--- src/rtl/fetch_controller.sv ---
// Fetch controller: program load, run/step/halt sequencing and PC update.
// Optional cycle counter output enabled by defining FETCH_CYCLE_COUNT_EN.
module fetch_controller #(
  parameter int              SIZE           = 32,
  parameter int              IMEM_ADDR_BITS = 10,
  parameter logic [SIZE-1:0] HALT_WORD      = 32'hFFFFFFFF
) (
  input  logic                      clk,
  input  logic                      rst,
  input  logic                      i_load_start,
  input  logic                      i_load_valid,
  input  logic [SIZE-1:0]           i_load_data,
  input  logic                      i_load_done,
  output logic                      o_load_ready,
  input  logic                      i_run,
  input  logic                      i_step,
  input  logic                      i_stall,
  input  logic                      i_jump,
  input  logic [SIZE-1:0]           i_jump_addr,
  input  logic [SIZE-1:0]           i_instruction,
  output logic [SIZE-1:0]           o_pc,
  output logic                      o_pc_en,
  output logic                      o_if_id_flush,
  output logic                      o_imem_we,
  output logic [IMEM_ADDR_BITS-1:0] o_imem_addr,
  output logic [SIZE-1:0]           o_imem_wdata,
`ifdef FETCH_CYCLE_COUNT_EN
  output logic [31:0]               o_cycle_count,
`endif
  output logic                      o_halted,
  output logic [2:0]                o_state
);

  localparam int CW = IMEM_ADDR_BITS + 1;

  typedef enum logic [2:0] {
    S_IDLE = 3'd0,
    S_LOAD = 3'd1,
    S_RUN  = 3'd2,
    S_STEP = 3'd3,
    S_HALT = 3'd4
  } state_t;

  state_t            r_state;
  state_t            w_state_nx;
  logic [SIZE-1:0]   r_pc;
  logic [SIZE-1:0]   w_pc_nx;
  logic [CW-1:0]     r_cnt;
  logic [CW-1:0]     w_cnt_nx;

  logic w_active;
  logic w_halt;
  logic w_jump;
  logic w_seq;
  logic w_ready;
  logic w_we;
  logic w_enter_load;

  // Counter MSB set means the whole memory has been written.
  assign w_active     = (r_state == S_RUN) || (r_state == S_STEP);
  assign w_halt       = w_active && (i_instruction == HALT_WORD) && !i_stall;
  assign w_jump       = w_active && !w_halt && i_jump;
  assign w_seq        = w_active && !w_halt && !i_jump && !i_stall;
  assign w_ready      = (r_state == S_LOAD) && !r_cnt[CW-1];
  assign w_we         = w_ready && i_load_valid;
  assign w_enter_load = ((r_state == S_IDLE) || (r_state == S_HALT))
                        && i_load_start;

  always_comb begin
    w_state_nx = r_state;
    w_pc_nx    = r_pc;
    w_cnt_nx   = r_cnt;
    if (w_enter_load) begin
      w_pc_nx  = '0;
      w_cnt_nx = '0;
    end
    if (w_we)
      w_cnt_nx = r_cnt + CW'(1);
    if (w_jump)
      w_pc_nx = {i_jump_addr[SIZE-1:2], 2'b00};
    else if (w_seq)
      w_pc_nx = r_pc + SIZE'(4);
    case (r_state)
      S_IDLE: begin
        if (i_load_start)
          w_state_nx = S_LOAD;
        else if (i_run)
          w_state_nx = S_RUN;
        else if (i_step)
          w_state_nx = S_STEP;
      end
      S_LOAD: begin
        if (i_load_done)
          w_state_nx = S_IDLE;
      end
      S_RUN: begin
        if (w_halt)
          w_state_nx = S_HALT;
      end
      S_STEP: begin
        w_state_nx = w_halt ? S_HALT : S_IDLE;
      end
      S_HALT: begin
        if (i_load_start)
          w_state_nx = S_LOAD;
      end
      default: w_state_nx = S_IDLE;
    endcase
  end

  always_ff @(posedge clk) begin
    if (rst) begin
      r_state <= S_IDLE;
      r_pc    <= '0;
      r_cnt   <= '0;
    end else begin
      r_state <= w_state_nx;
      r_pc    <= w_pc_nx;
      r_cnt   <= w_cnt_nx;
    end
  end

`ifdef FETCH_CYCLE_COUNT_EN
  logic [31:0] r_cycle_count;

  always_ff @(posedge clk) begin
    if (rst)
      r_cycle_count <= '0;
    else if (w_enter_load)
      r_cycle_count <= '0;
    else if (w_active)
      r_cycle_count <= r_cycle_count + 32'd1;
  end

  assign o_cycle_count = r_cycle_count;
`endif

  assign o_pc          = r_pc;
  assign o_pc_en       = w_jump || w_seq;
  assign o_if_id_flush = w_jump;
  assign o_load_ready  = w_ready;
  assign o_imem_we     = w_we;
  assign o_imem_addr   = (r_state == S_LOAD) ? r_cnt[IMEM_ADDR_BITS-1:0]
                                              : r_pc[IMEM_ADDR_BITS+1:2];
  assign o_imem_wdata  = w_we ? i_load_data : '0;
  assign o_halted      = (r_state == S_HALT);
  assign o_state       = r_state;

endmodule

--- config.mk ---
export PLATFORM = ihp-sg13g2
export DESIGN_NAME = fetch_controller
export DESIGN_NICKNAME = d
export VERILOG_FILES = /design/src/rtl/fetch_controller.sv
export SDC_FILE = /design/constraint.sdc
export NUM_CORES = 1
export LEC_CHECK = 0
export BUFFER_PORTS_ARGS = -buffer_cell sg13g2_buf_4
export CORE_AREA = 20 20 134 137
export CTS_CLUSTER_DIAMETER = 40
export CTS_CLUSTER_SIZE = 5
export DETAILED_ROUTE_END_ITERATION = 10
export DIE_AREA = 0 0 154 157
export MAX_ROUTING_LAYER = Metal4
export PLACE_DENSITY = 0.86
export SYNTH_ARGS = -nofsm -noshare
export SYNTH_HDL_FRONTEND = slang
export SYNTH_SLANG_ARGS = --single-unit
--- constraint.sdc ---
create_clock -name clk -period 1.9 [get_ports clk]
set_input_delay 0.38 -clock clk [delete_from_list [all_inputs] [get_ports clk]]
set_output_delay 0.38 -clock clk [all_outputs]
set_load 0.05 [all_outputs]
==> After elaboration in Yosys (flattened, before gate mapping) <==
Cells that the tools add are included.
{ "classes": {"magnitude_cmp": 0, "n_div": 0, "addsub": 2, "shifts": 0, "multipliers": 0, "n_bitwise": 0, "muxes": 15, "reduce_logical": 22, "n_eq_ne": 9} }
{ "op_table": {"columns": ["cell", "count"], "rows": [
  ["$mux 32", 4],
  ["$add 32x3->32 const B", 1],
  ["$eq 32x32->1 const B", 1],
  ["$mux 11", 2],
  ["$mux 3", 7],
  ["$pmux 3 s5", 1],
  ["$add 11x1->11 const B", 1],
  ["$mux 10", 1],
  ["$logic_and 1x1->1", 9],
  ["$eq 3x2->1 const B", 2],
  ["$ne 2x2->1 const B", 3],
  ["$logic_not 1->1", 4],
  ["$ne 4x4->1 const B", 1],
  ["$reduce_and 4->1", 1],
  ["$reduce_bool 2->1", 2],
  ["$eq 3x1->1 const B", 1],
  ["$eq 3x3->1 const B", 1],
  ["$logic_not 3->1", 1],
  ["$logic_or 1x1->1", 3],
  ["$reduce_bool 3->1", 1],
  ["$reduce_or 2->1", 1]
]} }
{ "totals": {"ramBits": 0, "in_bits": 105, "out_inout_bits": 82, "latchBits": 0, "wordCells": 52, "memories": 0, "reg_bits": 46, "romBits": 0} }

==> Longest topological paths before layout <==
Gate-level depths: netlist (run 1).
{ "logic_depth": {"depth_word": 10, "mapped_depth": 8, "ltp_nobuf": 7} }

==> Least setup slack after synthesis (run 1) <==
OpenSTA, ideal clock, no wires.
{ "synth_path": {"path_type": "register to output", "from": "reg r_state[2] (netlist: o_state[2])", "to": "out o_imem_wdata[22]", "arrival_ns": 1.395, "setup_slack_ns": 0.125, "path_buffers": 2, "stages_incl_launch_ff": 7, "required_time_ns": 1.520, "path_cell_list": "dfrbpq_1 -> nor2_1 -> nand4_1 -> buf_1 -> inv_1 -> buf_1 -> and2_1"} }
{ "synth_via": {"elab_chain_cells": 4} }
{ "synth_rtl": {"columns": ["item", "line", "rtl"], "rows": [
  ["from (decl)", "44", "state_t r_state;"],
  ["from (signal assigned)", "117", "r_state <= w_state_nx;"],
  ["$eq 3x1->1", "64", "assign w_ready = (r_state == S_LOAD) && !r_cnt[CW-1];"],
  ["$logic_and 1x1->1", "64", null],
  ["$logic_and 1x1->1", "65", "assign w_we = w_ready && i_load_valid;"],
  ["net o_imem_we", "24", "output logic o_imem_we,"],
  ["$mux 32", "145", "assign o_imem_wdata = w_we ? i_load_data : '0;"],
  ["to (decl)", "26", "output logic [SIZE-1:0] o_imem_wdata,"]
]} }
The timed path passes the listed nets, and every way through them passes these cells.

==> Worst setup path in the final report (run 1) <==
{ "layout_path": {"from": "reg r_state[2] (netlist: o_state[2])", "to": "out o_imem_wdata[0]"} }
{ "layout_via": {"elab_chain_cells": 4} }
{ "layout_rtl": {"columns": ["item", "line"], "rows": [
  ["$eq 3x1->1", "64"],
  ["$logic_and 1x1->1", "64"],
  ["$logic_and 1x1->1", "65"],
  ["$mux 32", "145"]
]} }
Every way passes these cells.

==> summary.txt, run 1 <==
Outcome
  • Status: finished clean

Worst setup path
  • Slowest cell on crit path: dfrbpq_1
  • Crit path required time: 1.52 ns
  • Top Family by Delay on Critical Path: buffers and inverters
  • Critical path startpoint category: flip-flop
  • WP buf/inv: 4
  • CP endpoint kind: output pin
  • Critical path peak fanout: 8
  • Critical Path, Cell by Cell: nor2_1 -> nand4_1 -> inv_1 -> buf_2 -> buf_1 -> and2_1 -> buf_4
  • Data arrival, critical path: 1.35 ns
  • Crit Path Class: reg -> out
  • Delay of the slowest critical-path stage: 0.23 ns

Clocking
  • Num CTS Buffers: 9
  • Clk slew on worst S/H paths: 0.05 ns
  • Htree depth: 3
  • Hold buffer count at cts: 0
  • CTS Sinks: 46
  • CTS tree: done
  • Clock Path Buffers: 2
  • Skew-Pair Late Insertion Delay: 0.24 ns
  • Clock root cell: buf_4

Power and ir drop
  • Clk pwr share: 17.7%
  • Flop pwr share: 60.2%
  • Leak: 294 nW
  • VDD IR max: 3.49 mV
  • PD cells: 248 nW/um^2
  • Sw power: 533 uW
  • Sw Ratio: 23.3%
  • Combinational power share: 22.2%
  • Internal: 1.75 mW

Timing
  • Setup-failing EPs final: 0
  • Clock Skew: 0.0106 ns
  • Setup tns final: 0 ns
  • Max-fanout violation count: 0
  • Hold Violations, Final: 0
  • RSZ-0062 raised after global routing: false
  • Max Slew Vio Count: 0
  • F_max: 0.579 GHz
  • Crit path time final: 1.73 ns
  • Period utilization: 90.8%
  • Least-Margin Pin Slew: 0.446 ns
  • Worst slew margin relative to its limit: 82.2%

Final layout
  • Filler cells: 652
  • ANT cells: 0
  • FF+latch area: 2250 sq um
  • Non-filler cells, final: 684
  • Area Overhead vs Synth: 49.7%
  • Multi-input logic area: 3430 sq um
  • Share of cells above drive strength 1: 30.8%
  • Nets@finish: 789

Route
  • Via count: 3,934
  • Final wirelength: 19,100 microns
  • Routed vias/inst: 5.75
  • Wire per inst: 28.0 microns
  • First drt pass iteration count: 5
  • Routed Antenna Nets: 0
  • DR DRC count: 0
  • Iter 0 DRT Violations: 288

Synth
  • FF+latch count, synth: 46
  • Synth area leader: dfrbpq_1
  • Post-synth cell types: 35
  • Avg Inst Size Synth: 14.0 sq um
  • Yosys Warn Count: 1
  • Mapped Cells: 440
  • Synth area leaders: dfrbpq_1 (37%), and2_1 (6.6%), nor2_1 (4.8%)
  • Post-Syn Area: 6150 sq um
  • Top-area cell type share of the netlist area: 36.6%
  • Seq/Total Area, Yosys: 36.6%

GRT
  • Total grt overflow: 0
  • Vias in the first global route: 3,902
  • GRT Total Usage: 15.0%
  • First-pass GRT wire length: 28,700 microns
  • Initial antenna violation count: 0
  • Largest net degree at the start of global routing: 9

Floorplan
  • Starting density of the core: 47.7%
  • Core outline area: 12,900 sq um
  • FP Rows: 30
  • Die W: 154 microns
  • Die Span Y: 157 microns
  • Tapcells inserted: 0
  • IO Count: 187
  • Die area: 24,200 sq um

Job
  • Max-capacitance violation count: 0

Place
  • DP HPWL: 16,500 microns
  • Routability cong.: 0.805
  • Number of port buffers: 184
  • Placed cells: 672

Worst hold path
  • Min-Delay Path Class: reg -> reg
-- final timing paths --
path / from / to / slack, ns / depth (start not counted)
setup reg to reg: o_pc[5]$_SDFFE_PP0P_ / o_pc[30]$_SDFFE_PP0P_ / 0.29 / 6
hold / removal: o_pc[0]$_SDFFE_PP0P_ / o_pc[0]$_SDFFE_PP0P_ / 0.28 / 1
hold reg to reg: o_pc[0]$_SDFFE_PP0P_ / o_pc[0]$_SDFFE_PP0P_ / 0.28 / 1
setup / recovery: o_state[2]$_SDFFE_PP0P_ / o_imem_wdata[0] / 0.17 / 7
-- worst reg2reg max path, delay by kind of cell (launching register included) --
kind,cells,stage delay (ns)
AO/OA/AOI/OAI,2,0.27
flip-flops,1,0.28
multiplexers,1,0.15
AND/OR/NAND/NOR,3,0.79
-- power by group through the flow --
stage / Combinational [mW] / Sequential, mW / Clock (mW)
global route: 0.538 / 1.38 / 0.446
CTS: 0.504 / 1.37 / 0.409
global placement: 0.492 / 1.39 / 0
detailed placement: 0.502 / 1.39 / 0
floorplan: 0.226 / 1.43 / 0
finish: 0.506 / 1.37 / 0.404
-- through the flow --
step                      area [sq um]  power, mW  setup slack [ns]  utilization [%]  hold slack, ns
after floorplan                   6480       1.66             0.125                -           0.296
after detailed placement          9060       1.89             0.159             70.2           0.271
after global routing              9210       2.36            0.0468             71.4           0.272
final                             9210       2.28             0.174             71.4           0.280
after CTS                         9200       2.29            0.0569             71.3           0.286
after global placement            9060       1.88             0.203             70.2           0.267
-- placed cells by master, fill, tap and decap left out, drive strengths merged, types with 5 or more instances in the layout --
cell	synthesis	final
buf	35	232
dfrbpq	46	46
tiehi	1	46
and2	45	45
nor2	42	42
nand2	40	40
a21oi	33	33
o21ai	31	31
nand4	27	27
nand3	20	20
inv	15	17
a22oi	15	15
nor3	12	12
mux2	11	11
a221oi	9	9
or2	8	8
and4	7	7
or3	7	7
nor4	7	7
nand2b	5	5
a21o	5	5
-- sequential cells by signal, summed over array words and instances, names as in the netlist --
register and flops:
o_pc 32, o_state 3, r_cnt 11
-- Yosys cell counts, drive strengths merged --
cell type / instances
dfrbpq: 46
and2: 45
nor2: 42
nand2: 40
buf: 35
a21oi: 33
o21ai: 31
nand4: 27
nand3: 20
a22oi: 15
inv: 15
nor3: 12
mux2: 11
a221oi: 9
or2: 8
and4: 7
nor4: 7
or3: 7
a21o: 5
nand2b: 5
and3: 4
nand3b: 4
nor2b: 4
xor2: 3
or4: 2
xnor2: 2
tiehi: 1
-- what timing repair did --
item	CTS	global route
setup buffers	0	1
resized for setup	0	3
setup endpoints to repair	0	26
-- cell families after synthesis --
logic type | count (synthesis) | synth area share, %
other cells | 1 | 0.118
buf+inv | 50 | 7.49
mux | 11 | 3.24
simple gates | 234 | 35.6
compound gates | 93 | 15.8
xor+xnor | 5 | 1.18
flops | 46 | 36.6
-- routing by layer --
metal   wire (microns)  global-route usage, %  vias up
Metal1               -                      -     2039
Metal3            8830                   16.9      176
Metal5               0                      -        -
Metal4             877                  0.175        0
Metal2            9440                   27.2     1719
-- layout make-up --
type	instances	share of cell area (%)
multi-input cells	343	37.3
repair buffers	223	32.2
flip-flops and latches	46	24.5
tie cells	46	3.62
clock buffers	9	1.42
inverters	15	0.886
clock inverters	2	0.118
Power figures use the tool's default switching activity.
==> run 2, diff against run 1 <==
--- a/config.mk
+++ b/config.mk
@@ -13,6 +13,7 @@
 export DIE_AREA = 0 0 154 157
 export MAX_ROUTING_LAYER = Metal4
 export PLACE_DENSITY = 0.86
+export REMOVE_ABC_BUFFERS = 1
 export SYNTH_ARGS = -nofsm -noshare
 export SYNTH_HDL_FRONTEND = slang
 export SYNTH_SLANG_ARGS = --single-unit
==> run 2 against run 1 <==
  * Die area stayed put
  * Critical path depth is 2 lower
  * Routed wire length is 0.60% lower
  * Sequential share of layout area hardly changed
  * Power is 0.29% lower
  * Flip-flop and latch count stayed put
  * Sequential power hardly changed
  * Hold slack worse by 0.00050 ns
  * Via count is 3.0% higher
  * Critical path type unchanged
==> summary.txt, run 2 (same netlist as run 1, synthesis figures left out) <==
Outcome
  • Status: finished clean

Timing
  • Hold slack: 0.280 ns
  • Max-fanout violation count: 0
  • Max Slew Vio Count: 0
  • Hold Violations, Final: 0
  • RSZ-0062 raised after global routing: false
  • Clock Skew: 0.00619 ns
  • F_max: 0.573 GHz
  • Crit path time final: 1.75 ns
  • Setup-failing EPs final: 0
  • Setup tns final: 0 ns
  • Period utilization: 91.9%
  • Worst slew margin relative to its limit: 85.7%
  • Final setup margin: 0.154 ns
  • Least-Margin Pin Slew: 0.359 ns

Floorplan
  • Die Span Y: 157 microns
  • Die area: 24,200 sq um
  • FP Rows: 30
  • Die W: 154 microns
  • Starting density of the core: 47.7%
  • IO Count: 187
  • Core outline area: 12,900 sq um
  • Tapcells inserted: 0

Route
  • Iter 0 DRT Violations: 239
  • Final wirelength: 19,000 microns
  • Routed vias/inst: 5.90
  • Metal2 WL: 9800 microns
  • Metal3 routed WL: 8420 microns
  • Routed Antenna Nets: 0
  • Metal4 WL post-DR: 819 microns
  • First drt pass iteration count: 5
  • DR DRC count: 0
  • Uppermost layer routed: Metal4
  • Via count: 4,051
  • Wire per inst: 27.7 microns

Place
  • DP Worst Slack: 0.148 ns
  • DP HPWL: 16,200 microns
  • Number of port buffers: 184
  • Routability cong.: 0.757

Clocking
  • Clk slew on worst S/H paths: 0.05 ns
  • CTS Sinks: 46
  • Hold buffer count at cts: 0
  • Clock Path Buffers: 2
  • Num CTS Buffers: 9
  • Skew-Pair Late Insertion Delay: 0.23 ns
  • CTS tree: done
  • Clock root cell: buf_4
  • Htree depth: 3

Power and ir drop
  • Post-route total power: 2.28 mW
  • VDD IR max: 6.06 mV
  • Leak: 298 nW
  • PD cells: 247 nW/um^2

Worst setup path
  • Critical path peak fanout: 8
  • Cell depth of the worst flop-to-flop path: 7
  • R2r endpoint: o_pc[26]$_SDFFE_PP0P_
  • CP Capture Point: o_imem_addr[4]
  • Critical path launch point: o_state[2]$_SDFFE_PP0P_
  • CP endpoint kind: output pin
  • Reg2reg start: o_pc[11]$_SDFFE_PP0P_
  • Reg2Reg Setup Slack: 0.29 ns
  • Crit Path Class: reg -> out
  • Data arrival, critical path: 1.37 ns
  • Critical path startpoint category: flip-flop
  • Crit path required time: 1.52 ns

Final layout
  • Multi-input logic area: 3430 sq um
  • ANT cells: 0
  • Area Overhead vs Synth: 49.8%
  • Filler cells: 637
  • Nets@finish: 792
  • Core Util, Final: 71.5%
  • Commonest non-fill, non-tap cell in the layout: buf_4
  • Share of cells above drive strength 1: 30.1%
  • FF+latch area: 2250 sq um
  • Most frequent cells in the layout: buf_4 (193), dfrbpq_1 (46), tiehi (46), and2_1 (45), buf_1 (42)
  • Largest register FFs: 32

Worst hold path
  • Min-Delay Path Class: reg -> reg

GRT
  • Vias in the first global route: 3,911
  • GRT Total Usage: 14.8%
  • Largest net degree at the start of global routing: 9
  • Total grt overflow: 0
  • Initial antenna violation count: 0
  • First-pass GRT wire length: 28,500 microns

Job
  • Max-capacitance violation count: 0
[run 2: cell count changes in the layout (fill, tap and decap cells not counted)]
cell / previous run / this run
buf_1: 34 / 42
buf_2: 4 / 0
buf_4: 194 / 193
inv_1: 17 / 16
inv_2: 0 / 1
[run 2: critical path, stage by stage, from the launching register on]
cell and delay [ns]:
dfrbpq_1 0.23, nor2_1 0.14, nand2_1 0.27, buf_1 0.19, mux2_1 0.16, buf_4 0.13
[run 2: worst min-delay path by stage]
stage                                     start                     to  slack (ns)  depth (start not counted)
after global placement     o_pc[0]$_SDFFE_PP0P_   o_pc[0]$_SDFFE_PP0P_        0.27                          1
after detailed placement   o_pc[1]$_SDFFE_PP0P_   o_pc[1]$_SDFFE_PP0P_        0.27                          1
final                      o_pc[0]$_SDFFE_PP0P_   o_pc[0]$_SDFFE_PP0P_        0.28                          1
after floorplan           r_cnt[7]$_SDFFE_PP0P_  r_cnt[7]$_SDFFE_PP0P_        0.29                          2
after global routing            i_jump_addr[30]  o_pc[30]$_SDFFE_PP0P_        0.28                          3
after CTS                  o_pc[1]$_SDFFE_PP0P_   o_pc[1]$_SDFFE_PP0P_        0.29                          1
[run 2: stage by stage]
stage,area [sq um],instances
6_report,9220,687
4_1_cts,9220,687
3_3_place_gp,9080,676
5_1_grt,9220,687
3_5_place_dp,9080,676
2_1_floorplan,6100,450
[run 2: where the power goes]
| part | internal (mW) | switching [mW] |
|---|---|---|
| clock network | 0.178 | 0.220 |
| registers | 1.35 | 0.0286 |
| logic | 0.227 | 0.278 |
| total | 1.75 | 0.527 |
[run 2: final cells by class]
cell class | instances | share of cell area, %
multi-input combinational | 343 | 37.2
timing repair buffer | 226 | 32.3
sequential | 46 | 24.4
tie | 46 | 3.62
clock buffer | 9 | 1.42
inverter | 15 | 0.905
clock inverter | 2 | 0.118
[run 2: routing by layer]
metal   vias to the layer above  track usage (%)
Metal1                     2040                -
Metal2                     1844             28.5
Metal3                      167             15.6
Metal4                        0            0.156
Metal5                        -                -
[run 2: repair_timing]
action,in CTS,in global routing
setup buffers,0,0
gates resized for setup,0,1
endpoints found under the setup margin,0,12
==> run 3, diff against run 2 <==
--- a/config.mk
+++ b/config.mk
@@ -6,13 +6,13 @@
 export NUM_CORES = 1
 export LEC_CHECK = 0
 export BUFFER_PORTS_ARGS = -buffer_cell sg13g2_buf_4
-export CORE_AREA = 20 20 134 137
+export CORE_AREA = 20 20 103 167
 export CTS_CLUSTER_DIAMETER = 40
 export CTS_CLUSTER_SIZE = 5
 export DETAILED_ROUTE_END_ITERATION = 10
-export DIE_AREA = 0 0 154 157
+export DIE_AREA = 0 0 123 187
 export MAX_ROUTING_LAYER = Metal4
-export PLACE_DENSITY = 0.86
+export PLACE_DENSITY = 0.92
 export REMOVE_ABC_BUFFERS = 1
 export SYNTH_ARGS = -nofsm -noshare
 export SYNTH_HDL_FRONTEND = slang
==> constraint.sdc (replaced) <==
create_clock -name clk -period 2.2 [get_ports clk]
set_input_delay 0.44 -clock clk [delete_from_list [all_inputs] [get_ports clk]]
set_output_delay 0.44 -clock clk [all_outputs]
set_load 0.05 [all_outputs]
==> run 3 against run 2 <==
  * Die area shrank 4.9%
  * Combinational power shrank 13%
  * Non-clock buffer count is 10 lower
  * Core utilization grew 6.7 points
  * Critical path type unchanged
  * Critical endpoint is now o_imem_wdata[28]
==> summary.txt, run 3 (same netlist as run 1, synthesis figures left out) <==
Clocking
  • Clk slew on worst S/H paths: 0.03 ns
  • Post-CTS Setup Inserts: 0
  • CTS Sinks: 46
  • Htree depth: 3
  • # resized after CTS: 0
  • CTS tree: done
  • Clock Path Buffers: 2
  • Skew-Pair Late Insertion Delay: 0.18 ns
  • Clock root cell: buf_8
  • Hold buffer count at cts: 0
  • Num CTS Buffers: 9

Timing
  • Max Slew Vio Count: 0
  • RSZ-0062 raised after global routing: false
  • F_max: 0.504 GHz
  • Least-Margin Pin Slew: 0.522 ns
  • Period utilization: 90.1%
  • Max-fanout violation count: 0
  • Crit path time final: 1.98 ns
  • Hold Violations, Final: 0
  • Setup-failing EPs final: 0
  • Hold slack: 0.274 ns
  • Setup tns final: 0 ns
  • Clock Skew: 0.00300 ns
  • Worst slew margin relative to its limit: 79.2%

Final layout
  • ANT cells: 0
  • Nets@finish: 782
  • Most frequent cells in the layout: buf_4 (185), dfrbpq_1 (46), tiehi (46), and2_1 (45), nor2_1 (41)
  • Share of cells above drive strength 1: 31.2%
  • Filler cells: 515
  • Area Overhead vs Synth: 50.6%
  • Commonest non-fill, non-tap cell in the layout: buf_4
  • Non-filler cells, final: 677
  • Largest register FFs: 32

Worst setup path
  • Crit Path Class: reg -> out
  • Critical Path, Cell by Cell: nor2_1 -> nand4_1 -> inv_1 -> buf_8 -> buf_8 -> buf_1 -> buf_1 -> and2_1 -> buf_4
  • CP endpoint kind: output pin
  • Slowest cell on crit path: dfrbpq_1
  • Top Family by Delay on Critical Path: buffers and inverters
  • Data arrival, critical path: 1.54 ns
  • WP buf/inv: 6
  • Critical path startpoint category: flip-flop
  • Delay of the slowest critical-path stage: 0.22 ns
  • Crit path required time: 1.76 ns
  • Critical path peak fanout: 8

Route
  • First drt pass iteration count: 5
  • Metal3 routed WL: 7450 microns
  • Wire per inst: 28.7 microns
  • DR DRC count: 0
  • Final wirelength: 19,400 microns
  • Routed Antenna Nets: 0
  • Metal2 WL: 10,600 microns
  • Metal4 WL post-DR: 1350 microns
  • Routed vias/inst: 6.03
  • Via count: 4,080
  • Iter 0 DRT Violations: 325

GRT
  • Vias in the first global route: 3,910
  • Largest net degree at the start of global routing: 9
  • GRT Total Usage: 16.6%
  • Initial antenna violation count: 0
  • Total grt overflow: 0
  • First-pass GRT wire length: 29,400 microns

Floorplan
  • IO Count: 187
  • Die area: 23,000 sq um
  • Starting density of the core: 51.9%
  • Die W: 123 microns
  • Tapcells inserted: 0
  • FP Rows: 38
  • Core outline area: 11,900 sq um
  • Die Span Y: 187 microns

Worst hold path
  • Min-Delay Path Class: reg -> reg

Place
  • DP HPWL: 16,700 microns
  • Routability cong.: 0.840
  • Placed cells: 666
  • Number of port buffers: 184

Outcome
  • Status: finished clean

Power and ir drop
  • VDD IR max: 2.29 mV
  • Leak: 243 nW
  • PD cells: 232 nW/um^2
  • Post-route total power: 2.15 mW

Job
  • Max-capacitance violation count: 0
run 3: cell count changes in the layout (fill, tap and decap cells not counted):
| cell | change |
|---|---|
| buf_1 | -15 |
| buf_2 | +2 |
| buf_4 | -8 |
| buf_8 | +11 |
| inv_1 | +1 |
| inv_2 | -1 |
run 3: layout make-up:
type | instances | area [sq um] | share of cell area [%]
Inverter | 15 | 81.6 | 0.881
Timing Repair Buffer | 216 | 2950 | 31.8
Sequential cell | 46 | 2250 | 24.3
Tie cell | 46 | 334 | 3.60
Multi-Input combinational cell | 343 | 3430 | 37.0
Clock buffer | 9 | 212 | 2.29
Clock inverter | 2 | 10.9 | 0.117
run 3: layer usage:
metal | vias to the layer above | GRT usage [%] | share of wire (%)
Metal4 | 0 | 0.657 | 6.9
Metal1 | 2029 | - | -
Metal3 | 218 | 15.1 | 38
Metal5 | - | - | 0
Metal2 | 1833 | 34.4 | 55
run 3: stage by stage:
step / utilization [%] / setup WS, ns / cell area [sq um]
final: 78.2 / 0.217 / 9270
after global placement: 76.3 / 0.274 / 9050
after CTS: 78.2 / 0.198 / 9270
after global routing: 78.2 / 0.0493 / 9270
after floorplan: - / 0.0657 / 6100
after detailed placement: 76.3 / 0.213 / 9050
run 3: worst paths after layout:
| path | from | end | slack, ns | cells past startpoint |
|---|---|---|---|---|
| max | o_state[2]$_SDFFE_PP0P_ | o_imem_wdata[28] | 0.22 | 9 |
| min | o_pc[1]$_SDFFE_PP0P_ | o_pc[1]$_SDFFE_PP0P_ | 0.27 | 1 |
| max reg2reg | o_pc[10]$_SDFFE_PP0P_ | o_pc[28]$_SDFFE_PP0P_ | 0.48 | 6 |
| min reg2reg | o_pc[1]$_SDFFE_PP0P_ | o_pc[1]$_SDFFE_PP0P_ | 0.27 | 1 |
run 3: power breakdown:
part	switching, mW	internal (mW)
sequential	0.0252	1.17
combinational	0.240	0.200
clock	0.215	0.303
total	0.480	1.67
